===== src/rtl/id_ex_stage_reg.sv =====
// ID/EX pipeline register with load-use hazard detection and write-back bypass capture.
// Optional load-use stall counter (StallCnt_o) is built when LOADUSE_STALL_CNT_EN is defined.
module id_ex_stage_reg #(
  parameter int DATA_W = 32
) (
  input  logic              clk_i,
  input  logic              rst_i,
  input  logic              ID_Valid_i,
  input  logic [4:0]        ID_RsAddr_i,
  input  logic [4:0]        ID_RtAddr_i,
  input  logic [4:0]        ID_RdAddr_i,
  input  logic [DATA_W-1:0] ID_RsData_i,
  input  logic [DATA_W-1:0] ID_RtData_i,
  input  logic [DATA_W-1:0] ID_Imm_i,
  input  logic              ID_RegWrite_i,
  input  logic              ID_MemRead_i,
  input  logic              ID_MemWrite_i,
  input  logic              ID_MemtoReg_i,
  input  logic              ID_ALUSrc_i,
  input  logic [1:0]        ID_ALUOp_i,
  input  logic              MEM_WB_RegWrite_i,
  input  logic [4:0]        MEM_WB_RdAddr_i,
  input  logic [DATA_W-1:0] MEM_WB_Data_i,
  input  logic              Flush_i,
  output logic              Stall_o,
  output logic              EX_Valid_o,
  output logic              EX_RegWrite_o,
  output logic              EX_MemRead_o,
  output logic              EX_MemWrite_o,
  output logic              EX_MemtoReg_o,
  output logic              EX_ALUSrc_o,
  output logic [1:0]        EX_ALUOp_o,
  output logic [4:0]        EX_RsAddr_o,
  output logic [4:0]        EX_RtAddr_o,
  output logic [4:0]        EX_RdAddr_o,
  output logic [DATA_W-1:0] EX_RsData_o,
  output logic [DATA_W-1:0] EX_RtData_o,
  output logic [DATA_W-1:0] EX_Imm_o
`ifdef LOADUSE_STALL_CNT_EN
  ,
  output logic [15:0]       StallCnt_o
`endif
);

  typedef struct packed {
    logic              valid;
    logic              regwrite;
    logic              memread;
    logic              memwrite;
    logic              memtoreg;
    logic              alusrc;
    logic [1:0]        aluop;
    logic [4:0]        rs_addr;
    logic [4:0]        rt_addr;
    logic [4:0]        rd_addr;
    logic [DATA_W-1:0] rs_data;
    logic [DATA_W-1:0] rt_data;
    logic [DATA_W-1:0] imm;
  } ex_fields_t;

  ex_fields_t ex_q, ex_d;
  logic       hazard;

  // A load in EX whose destination is read by the live decode instruction.
  function automatic logic load_use(input ex_fields_t ex, input logic id_valid,
                                    input logic [4:0] rs, input logic [4:0] rt);
    return id_valid & ex.valid & ex.memread & (ex.rd_addr != 5'd0) &
           ((ex.rd_addr == rs) | (ex.rd_addr == rt));
  endfunction

  // Same-cycle register-file write wins over the stale read data.
  function automatic logic [DATA_W-1:0] wb_bypass(input logic [4:0] rd_addr,
                                                  input logic [DATA_W-1:0] rf_data);
    if (MEM_WB_RegWrite_i && (MEM_WB_RdAddr_i != 5'd0) && (MEM_WB_RdAddr_i == rd_addr))
      return MEM_WB_Data_i;
    return rf_data;
  endfunction

  assign hazard  = load_use(ex_q, ID_Valid_i, ID_RsAddr_i, ID_RtAddr_i);
  assign Stall_o = hazard & ~Flush_i;

  always_comb begin
    ex_d = '0;
    if (!Flush_i && !hazard) begin
      ex_d.valid    = ID_Valid_i;
      ex_d.regwrite = ID_RegWrite_i;
      ex_d.memread  = ID_MemRead_i;
      ex_d.memwrite = ID_MemWrite_i;
      ex_d.memtoreg = ID_MemtoReg_i;
      ex_d.alusrc   = ID_ALUSrc_i;
      ex_d.aluop    = ID_ALUOp_i;
      ex_d.rs_addr  = ID_RsAddr_i;
      ex_d.rt_addr  = ID_RtAddr_i;
      ex_d.rd_addr  = ID_RdAddr_i;
      ex_d.rs_data  = wb_bypass(ID_RsAddr_i, ID_RsData_i);
      ex_d.rt_data  = wb_bypass(ID_RtAddr_i, ID_RtData_i);
      ex_d.imm      = ID_Imm_i;
    end
  end

  always_ff @(posedge clk_i or negedge rst_i) begin
    if (!rst_i) ex_q <= '0;
    else        ex_q <= ex_d;
  end

  assign EX_Valid_o    = ex_q.valid;
  assign EX_RegWrite_o = ex_q.regwrite;
  assign EX_MemRead_o  = ex_q.memread;
  assign EX_MemWrite_o = ex_q.memwrite;
  assign EX_MemtoReg_o = ex_q.memtoreg;
  assign EX_ALUSrc_o   = ex_q.alusrc;
  assign EX_ALUOp_o    = ex_q.aluop;
  assign EX_RsAddr_o   = ex_q.rs_addr;
  assign EX_RtAddr_o   = ex_q.rt_addr;
  assign EX_RdAddr_o   = ex_q.rd_addr;
  assign EX_RsData_o   = ex_q.rs_data;
  assign EX_RtData_o   = ex_q.rt_data;
  assign EX_Imm_o      = ex_q.imm;

`ifdef LOADUSE_STALL_CNT_EN
  logic [15:0] stall_cnt_q, stall_cnt_d;

  function automatic logic [15:0] sat_inc(input logic [15:0] cnt, input logic inc);
    if (inc && (cnt != 16'hFFFF)) return cnt + 16'd1;
    return cnt;
  endfunction

  assign stall_cnt_d = sat_inc(stall_cnt_q, Stall_o);

  always_ff @(posedge clk_i or negedge rst_i) begin
    if (!rst_i) stall_cnt_q <= 16'd0;
    else        stall_cnt_q <= stall_cnt_d;
  end

  assign StallCnt_o = stall_cnt_q;
`endif

endmodule


===== config.mk =====
export PLATFORM = asap7
export DESIGN_NAME = id_ex_stage_reg
export DESIGN_NICKNAME = d
export VERILOG_FILES = /design/src/rtl/id_ex_stage_reg.sv
export SDC_FILE = /design/constraint.sdc
export NUM_CORES = 1
export LEC_CHECK = 0
export BUFFER_PORTS_ARGS = -buffer_cell BUFx4_ASAP7_75t_R
export CORE_MARGIN = 1.5
export CORE_UTILIZATION = 45
export CORNER = BC
export CTS_CLUSTER_SIZE = 20
export DETAILED_ROUTE_END_ITERATION = 12
export GPL_TIMING_DRIVEN = 1
export PLACE_DENSITY = 0.8
export SLEW_MARGIN = 20
export SYNTH_ARGS = -nofsm -noshare
export SYNTH_HDL_FRONTEND = slang
export SYNTH_SLANG_ARGS = --single-unit

===== constraint.sdc =====
# times in ps, capacitances in fF
create_clock -name clk_i -period 190 [get_ports clk_i]
set_input_delay 28.5 -clock clk_i [delete_from_list [all_inputs] [get_ports clk_i]]
set_output_delay 28.5 -clock clk_i [all_outputs]
set_load 1 [all_outputs]

==> results.cfg, run 1 <==
[routing]
post_drt_wl_per_cell_um = 2.15
drt-total-wl_um = 2830
drt_iter0_drc = 176
wl_m3_um = 1450
m4_length_um = 313
vias = 8117
drt_first_pass_iters = 4
viasPerCell = 6.15
drc_errors = 0
wl_m2_um = 787
ant_nets = 0

[logic_synthesis]
seq_area_frac_synth_pct = 51.6
ys.flop_type = DFFASRHQNx1
yosys-top-cells-area = DFFASRHQNx1, AND3x1, INVx1
ys_async_sr_fraction_pct = 100
syn-instance-count = 637
netlist_top_cells_count = INVx1, AND3x1, DFFASRHQNx1
avgSynthCellArea_um2 = 0.137
synth_top_area_share_pct = 51.6
yosys.area.top_type = DFFASRHQNx1
synthDistinctLibCells = 17
netlist_area_um2 = 87.5
yosysWarnings = 1
synth-seq-cells = 119
yosys.cell_count.top_type = INVx1

[timing]
slew_viol_final = 0
tightest_slew_ps = 116
hold_viol = 0
rsz0062_at_grt = true
fin_ws_ps = -70.6
max_clock_freq_mhz = 3840
fin_skew_ps = 4.08
min_period_over_period_pct = 137
whs_ps = 1.33
post-route-min-period_ps = 261
finalSetupViolations = 114
fin_tns_setup_ps = -3154
relSlewSlack_pct = 63.9

[floorplanning]
die_x_um = 16.9
io_pins = 280
start_util_pct = 45.8
core-area_um2 = 191
rows = 51
die_area_um2 = 287
die_height_um = 16.9

[clocking]
cts_tree = done
numCtsBuffers = 17
clk_latency_ps = 62
h-tree-depth = 4
clkTransAtPathRegs_ps = 12
clock-root-buffer = BUFx4
clock_path_buffers = 2
cts_sinks = 119

[layout]
nets = 1364
synthToLayoutAreaGrowth_pct = 64.3
fin_area_um2 = 144
fillers = 851
antenna_cells = 0
drive_above_1_share_pct = 49.9

[power]
ir_drop_v = 0.00697
p_leak_nw = 77.4
powerDensity_nw_per_um2 = 16800
fin_total_pwr_mw = 2.42

[setup_path]
crit_arrival_ps = 232
r2r_slack_ps = -34
start_kind = register
critPathRequiredTime_ps = 162
reg2regPathDepth = 6
cp_max_fo = 4
rr_startpoint = EX_RdAddr_o[0]
r2r_end = EX_RtData_o[21]
end_kind = primary output
path_class = register to primary output

[global_route]
grt_pass1_vias = 7651
grt_pass1_wl_um = 4060
grt_start_max_net_pins = 38
gr-total-overflow = 0
grtUsageTotal_pct = 11.5

[min_path]
hp-start = ID_RtData_i[19]
hold_path.class = input pin to register
min_path_cells = 4
whs_endpoint = EX_RtData_o[19]

[place]
place_congestion = 0.558
hpwl_um = 1930
numPortBuffers = 279
dpl-instance-area_um2 = 126
dp_slack_ps = -11.3

[run_status]
status = finished with violations
violations = negative setup slack

[flow_run]
cap_violations = 0
==> critical path, stage by stage, from the launching register on <==
cell and delay (ps):
DFFASRHQNx1 53, XNOR2x2 30, OR5x1 32, AO21x2 20
BUFx6f 14, NOR2x2 7, BUFx6f 12
==> through the flow <==
stage          util, %  instances
3_5_place_dp      66.0       1135
3_3_place_gp      66.0       1135
6_report          75.2       1319
2_1_floorplan        -        755
5_1_grt           75.2       1319
4_1_cts           73.7       1282
==> kinds of logic (layout without fill, tap and decap cells) <==
logic type | Yosys count | count (layout) | share of synthesized area, %
compound gates | 129 | 129 | 17.2
xor+xnor | 20 | 20 | 3.68
buf+inv | 239 | 701 | 14.4
flops | 119 | 119 | 51.6
other cells | 1 | 119 | 0.0500
simple gates | 129 | 129 | 13.1
==> where the power goes <==
part	switching, mW	internal (mW)
combinational	0.267	0.363
sequential	0.0195	0.716
clock	0.478	0.573
total	0.765	1.65
==> state kept, by name (all words and copies together), names as in the netlist <==
name / flops
EX_RdAddr_o: 5
EX_Valid_o: 1
EX_MemRead_o: 1
EX_RegWrite_o: 1
EX_RtData_o: 32
EX_RsAddr_o: 5
EX_Imm_o: 32
EX_RsData_o: 32
EX_RtAddr_o: 5
EX_ALUOp_o: 2
EX_MemtoReg_o: 1
EX_ALUSrc_o: 1
EX_MemWrite_o: 1
==> layout by cell type, fill, tap and decap left out, drive strengths merged <==
| master | synthesis | final |
|---|---|---|
| BUF | 54 | 502 |
| INV | 185 | 197 |
| DFFASRHQN | 119 | 119 |
| TIEHI | 1 | 119 |
| AND3 | 119 | 119 |
| AOI21 | 64 | 64 |
| OA211 | 64 | 64 |
| XNOR2 | 20 | 20 |
| OR5 | 3 | 3 |
| AND5 | 3 | 3 |
| AND2 | 2 | 2 |
| CKINVDC | 0 | 2 |
| OR4 | 1 | 1 |
| AO21 | 1 | 1 |
| NOR2 | 1 | 1 |
==> how the worst max path moves through the flow <==
stage | startpoint | to | slack [ps]
after floorplan | EX_RdAddr_o[0] | Stall_o | -4
after CTS | EX_RdAddr_o[2] | Stall_o | -72
after detailed placement | EX_RdAddr_o[0] | EX_Imm_o[12] | -11
after global routing | EX_RdAddr_o[0] | Stall_o | -76
final | EX_RdAddr_o[0] | Stall_o | -71
after global placement | EX_RdAddr_o[1] | EX_Imm_o[6] | -9
==> final cells by class <==
cell class	count	area, um^2	area share (%)
Multi-Input combinational cell	278	30.1	21.0
Clock buffer	18	3.54	2.47
Timing Repair Buffer	484	46.8	32.6
Inverter	185	8.12	5.65
Tap cell	102	2.97	2.07
Sequential cell	119	45.1	31.4
Clock inverter	14	1.79	1.25
Tie cell	119	5.21	3.62
==> routing by layer <==
layer  part of all wire, %  vias to the layer above  GRT usage [%]
M6                       0                        0              0
M7                       0                        -              0
M2                      28                     4202           20.6
M4                      11                      220           4.60
M5                     9.8                        0           7.13
M1                       -                     3027              -
M3                      51                      668           24.1
==> what timing repair did <==
item	CTS	global route
setup buffers	1	0
hold buffers	110	37
endpoints found under the setup margin	111	115
pin swaps	6	7
gates cloned	4	0
endpoints found under the hold margin	93	34
gates resized for setup	18	5
(Power assumes the default switching activity.)
==> run 2, diff against run 1 <==
--- a/config.mk
+++ b/config.mk
@@ -5,14 +5,15 @@
 export SDC_FILE = /design/constraint.sdc
 export NUM_CORES = 1
 export LEC_CHECK = 0
-export BUFFER_PORTS_ARGS = -buffer_cell BUFx4_ASAP7_75t_R
+export ABC_AREA = 1
 export CORE_MARGIN = 1.5
 export CORE_UTILIZATION = 45
 export CORNER = BC
 export CTS_CLUSTER_SIZE = 20
 export DETAILED_ROUTE_END_ITERATION = 12
+export DONT_BUFFER_PORTS = 1
 export GPL_TIMING_DRIVEN = 1
-export PLACE_DENSITY = 0.8
+export PLACE_DENSITY = 0.66
 export SLEW_MARGIN = 20
 export SYNTH_ARGS = -nofsm -noshare
 export SYNTH_HDL_FRONTEND = slang
==> results.cfg, run 2 <==
[clocking]
numCtsBuffers = 17
clock-root-buffer = BUFx4
clk_latency_ps = 62
cts_tree = done
h-tree-depth = 4
clock_path_buffers = 2
cts_sinks = 119
clkTransAtPathRegs_ps = 12

[routing]
drt-total-wl_um = 3000
viasPerCell = 5.85
vias = 8451
post_drt_wl_per_cell_um = 2.08
drc_errors = 0
ant_nets = 0
drt_first_pass_iters = 3
drt_iter0_drc = 102

[floorplanning]
die_x_um = 17.5
start_util_pct = 45.7
die_area_um2 = 305
rows = 53
core-area_um2 = 206
io_pins = 280
die_height_um = 17.5

[logic_synthesis]
yosys.area.top_type = DFFASRHQNx1
avgSynthCellArea_um2 = 0.128
yosysWarnings = 1
netlist_top_cells_count = INVx1, NOR2x1, DFFASRHQNx1
syn-instance-count = 734
yosys-top-cells-area = DFFASRHQNx1, NOR2x1, INVx1
ys_async_sr_fraction_pct = 100
synthDistinctLibCells = 20
ys.flop_type = DFFASRHQNx1
netlist_area_um2 = 94.2
seq_area_frac_synth_pct = 47.9
synth-seq-cells = 119
yosys.cell_count.top_type = INVx1
synth_top_area_share_pct = 47.9

[setup_path]
cp.buffers_inverters = 1
path_class = register to primary output
end_kind = primary output
start_kind = register
crit_arrival_ps = 202
cp_top_family = flip-flops
worstPathCellList = XOR2x2 > NAND3x1 > NOR2x1 > OAI21x1 > BUFx10 > NOR2x2
crit_slowest_cell = DFFASRHQNx1
max_stage_delay_ps = 51
cp_max_fo = 3
critPathRequiredTime_ps = 162

[layout]
final_common_cell = BUFx2
layout_common_cells = BUFx2, INVx1, NOR2x1, DFFASRHQNx1, TIEHIx1
utilization_pct = 71.4
drive_above_1_share_pct = 45.5
synthToLayoutAreaGrowth_pct = 56.3
nets = 1485
antenna_cells = 0

[flow_run]
cap_violations = 0

[timing]
post-route-min-period_ps = 231
whs_ps = -0.626
hold_viol = 1
min_period_over_period_pct = 121
max_clock_freq_mhz = 4330
tightest_slew_ps = 165
relSlewSlack_pct = 48.3
rsz0062_at_grt = true
finalSetupViolations = 108
slew_viol_final = 0
fin_ws_ps = -40.8
fin_skew_ps = 4.13

[power]
ir_drop_v = 0.00604
powerDensity_nw_per_um2 = 16200
internal-power_mw = 1.57
net-switching-power_mw = 0.821
swShare_pct = 34.3
p_clk_share_pct = 43.1
p_comb_share_pct = 26.1
fin_total_pwr_mw = 2.39
p_leak_nw = 73.7
pwr-share-seq_pct = 30.8

[global_route]
grt_pass1_wl_um = 3690
grt_pass1_vias = 7019
grtUsageTotal_pct = 9.79
gr-total-overflow = 0
grt_start_max_net_pins = 115

[run_status]
violations = negative hold slack, negative setup slack
status = finished with violations

[place]
place_congestion = 0.547
dp_slack_ps = -5.24
numPortBuffers = 0
hpwl_um = 1730

[min_path]
hold_path.class = input pin to register
==> run 2: cell types whose count changed in the layout (fill, tap and decap cells not counted), sizes merged, moves of 4 or more <==
cell   delta
AND3     -64
BUF       +5
INV      +33
NAND2     +7
NAND3     +4
NOR2    +200
NOR3      +4
OA211    -64
XNOR2    -19
XOR2     +19
==> run 2: final cells by class <==
cell class,count,area [um^2]
Tie cell,119,5.21
Timing Repair Buffer,489,39.1
Inverter,220,9.62
Clock buffer,18,3.44
Multi-Input combinational cell,359,39.5
Fill cell,872,59.0
Sequential cell,119,45.1
Clock inverter,14,2.22
Tap cell,106,3.09
==> run 2: kinds of logic after synthesis <==
logic type	Yosys count	synth area share, %
and+or+nand+nor	271	26.4
AOI/OAI and AO/OA	67	8.29
xor gates and xnor gates	20	3.40
buffers and inverters	256	14.0
other	1	0.0464
DFF	119	47.9
==> run 2: path summary, 6_finish.rpt <==
kind                            slack, ps               to               from  cells past startpoint
worst max-delay path                  -41          Stall_o     EX_RdAddr_o[4]                      6
worst max register to register        -30  EX_RtData_o[19]     EX_RdAddr_o[4]                      9
worst min-delay path                 -0.6  EX_RsData_o[20]  MEM_WB_Data_i[20]                      5
worst min register to register        104   EX_RsAddr_o[0]       EX_MemRead_o                      7
min in group asynchronous               5  EX_RsData_o[14]              rst_i                      4
max in group asynchronous              99   EX_RtData_o[1]              rst_i                      5
==> run 2: layer usage <==
metal	vias up	share of wire (%)	GRT usage, %	routed length [um]
M1	3150	-	-	-
M2	4372	29	19.5	862
M3	754	52	19.2	1560
M4	173	12	4.17	357
M5	2	7.3	5.51	220
M6	0	0	0	0
M7	-	0	0	0
==> run 2: what timing repair did <==
| action | in CTS | in global routing |
|---|---|---|
| setup buffers | 9 | 3 |
| endpoints found under the setup margin | 79 | 120 |
| pin swaps | 46 | 42 |
| hold endpoints to repair | 238 | 144 |
| hold buffers | 201 | 241 |
| cloned | 11 | 2 |
==> run 2: worst register-to-register path, stage delays in order (launching register included) <==
cell and delay, ps:
DFFASRHQNx1 51, XOR2x2 26, NAND3x1 13, NOR2x1 11, OAI21x1 14, BUFx3 17, BUFx6f 15, NAND2x2 19
BUFx6f 26, NOR2x2 13
==> run 2: power by group through the flow <==
stage | clock [mW] | sequential (mW) | combinational [mW]
floorplan | 0 | 0.746 | 0.302
global placement | 0 | 0.748 | 0.333
detailed placement | 0 | 0.748 | 0.335
CTS | 1.04 | 0.735 | 0.471
global route | 1.07 | 0.738 | 0.651
finish | 1.03 | 0.737 | 0.624
==> run 2: metrics by stage <==
| step | cells | TNS [ps] | instance area [um^2] | hold WS, ps |
|---|---|---|---|---|
| floorplan | 852 | 0 | 99.4 | 11.6 |
| detailed placement | 950 | -68.3 | 102 | 19.5 |
| global route | 1444 | -3045 | 147 | -2.70 |
| global placement | 950 | -30.7 | 102 | 19.5 |
| finish | 1444 | -2517 | 147 | -0.626 |
| CTS | 1203 | -2017 | 127 | -27.2 |
==> run 3, diff against run 2 <==
--- a/config.mk
+++ b/config.mk
@@ -6,14 +6,14 @@
 export NUM_CORES = 1
 export LEC_CHECK = 0
 export ABC_AREA = 1
-export CORE_MARGIN = 1.5
 export CORE_UTILIZATION = 45
 export CORNER = BC
+export CTS_BUF_LIST = BUFx16f_ASAP7_75t_R
 export CTS_CLUSTER_SIZE = 20
 export DETAILED_ROUTE_END_ITERATION = 12
 export DONT_BUFFER_PORTS = 1
 export GPL_TIMING_DRIVEN = 1
-export PLACE_DENSITY = 0.66
+export PLACE_DENSITY_LB_ADDON = 0.08
 export SLEW_MARGIN = 20
 export SYNTH_ARGS = -nofsm -noshare
 export SYNTH_HDL_FRONTEND = slang
==> results.cfg, run 3 (same netlist as run 2, synthesis figures left out) <==
[run_status]
status = finished with violations
violations = max-slew violations, negative setup slack

[timing]
min_period_over_period_pct = 115
tightest_slew_ps = 406
max_clock_freq_mhz = 4570
slew_viol_final = 57
whs_ps = 0.583
rsz0062_at_grt = true
finalSetupViolations = 100
fin_ws_ps = -28.9
fin_tns_setup_ps = -2382
fin_skew_ps = 4.67
hold_viol = 0
relSlewSlack_pct = -27.0
post-route-min-period_ps = 219

[power]
p_leak_nw = 63.5
ir_drop_v = 0.0101
powerDensity_nw_per_um2 = 20200

[global_route]
grtUsageTotal_pct = 10.3
grt_pass1_wl_um = 3460
gr-total-overflow = 0
grt_pass1_vias = 7125
grt_start_max_net_pins = 120

[setup_path]
cp_top_family = buffers and inverters
critPathRequiredTime_ps = 220
crit_arrival_ps = 249
reg2regPathDepth = 10
cp.buffers_inverters = 5
worstSetupStartpoint = EX_RdAddr_o[1]
r2r_end = EX_ALUSrc_o
crit_slowest_cell = DFFASRHQNx1
worstPathCellList = XOR2x2 > NAND2x1 > NOR3x1 > OAI21x1 > BUFx3 > BUFx6f > BUFx6f > BUFx12f > BUFx6f > AND3x1
crit_end = EX_ALUSrc_o
path_class = register to register
max_stage_delay_ps = 49
cp_max_fo = 5
end_kind = register
start_kind = register
cp.depth = 10
r2r_slack_ps = -29
crit_path_frequent_cell = BUFx6f
rr_startpoint = EX_RdAddr_o[1]

[layout]
layout_common_cells = INVx1, BUFx2, NOR2x1, DFFASRHQNx1, TIEHIx1
utilization_pct = 63.0
nets = 1260
synthToLayoutAreaGrowth_pct = 37.9
drive_above_1_share_pct = 30.3
fin_area_um2 = 130
fillers = 1118
final_common_cell = INVx1
antenna_cells = 0

[clocking]
clock_path_buffers = 2
clock-root-buffer = BUFx16f
clk_latency_ps = 47
clkTransAtPathRegs_ps = 9
h-tree-depth = 4
cts_sinks = 119
numCtsBuffers = 17
cts_tree = done

[place]
hpwl_um = 1590
numPortBuffers = 0
place_congestion = 0.579
dpl-instance-area_um2 = 102

[routing]
ant_nets = 0
viasPerCell = 5.86
drt_iter0_drc = 110
drt-total-wl_um = 2320
post_drt_wl_per_cell_um = 1.91
drt_first_pass_iters = 4
vias = 7145
drc_errors = 0

[floorplanning]
die_x_um = 16.5
rows = 53
start_util_pct = 45.7
io_pins = 280
core-area_um2 = 206
die_area_um2 = 271
die_height_um = 16.5

[min_path]
min_path_cells = 4
hold_path.class = input pin to register

[flow_run]
cap_violations = 0
-- run 3: final cells by class --
type | count | area, um^2 | area share, %
inverters | 220 | 9.62 | 7.40
clock buffers | 17 | 5.45 | 4.20
clock inverters | 15 | 2.27 | 1.75
tie cells | 119 | 5.21 | 4.00
flip-flops and latches | 119 | 45.1 | 34.7
well taps | 106 | 3.09 | 2.38
multi-input cells | 358 | 36.6 | 28.2
repair buffers | 265 | 22.6 | 17.4
-- run 3: worst min-delay path by stage --
stage | slack (ps) | startpoint | end
3_5_place_dp | 18 | rst_i | EX_RsData_o[5]
4_1_cts | -9 | ID_RsAddr_i[4] | EX_RsAddr_o[4]
3_3_place_gp | 20 | rst_i | EX_RsData_o[26]
6_report | 0.6 | MEM_WB_Data_i[9] | EX_RsData_o[9]
5_1_grt | 0.4 | MEM_WB_Data_i[1] | EX_RsData_o[1]
2_1_floorplan | 12 | rst_i | EX_ALUOp_o[0]
-- run 3: metal layers --
layer | up-vias | GRT usage, % | wire length [um]
M5 | 0 | 4.09 | 165
M6 | 0 | 0 | 0
M7 | - | 0 | 0
M1 | 2699 | - | -
M4 | 186 | 6.03 | 315
M2 | 3718 | 20.3 | 737
M3 | 542 | 20.5 | 1100
-- run 3: timing repair --
action | 4_1_cts | 5_1_grt
setup buffers | 8 | 4
endpoints found under the hold margin | 238 | 19
setup endpoints to repair | 102 | 120
hold buffers | 200 | 19
pin swaps | 10 | 5
cloned | 6 | 2
-- run 3: metrics by stage --
| step | setup WS, ps | power [mW] | cells |
|---|---|---|---|
| after floorplan | 4.00 | 1.05 | 852 |
| final | -28.9 | 2.63 | 1219 |
| after global routing | -34.4 | 2.69 | 1219 |
| after global placement | -1.95 | 1.08 | 950 |
| after CTS | -24.1 | 2.62 | 1196 |
| after detailed placement | -2.79 | 1.08 | 950 |
-- run 3: report_power, final --
group          internal [mW]  switching, mW
clock network          0.870          0.538
registers              0.720         0.0186
logic                  0.209          0.270
total                   1.80          0.827
-- run 3: worst register-to-register path, stage delays in order, from the launching register on --
cell	delay, ps
DFFASRHQNx1	49
XOR2x2	24
NAND2x1	11
NOR3x1	13
OAI21x1	15
BUFx3	17
BUFx6f	13
BUFx6f	13
BUFx12f	13
BUFx6f	16
AND3x1	18
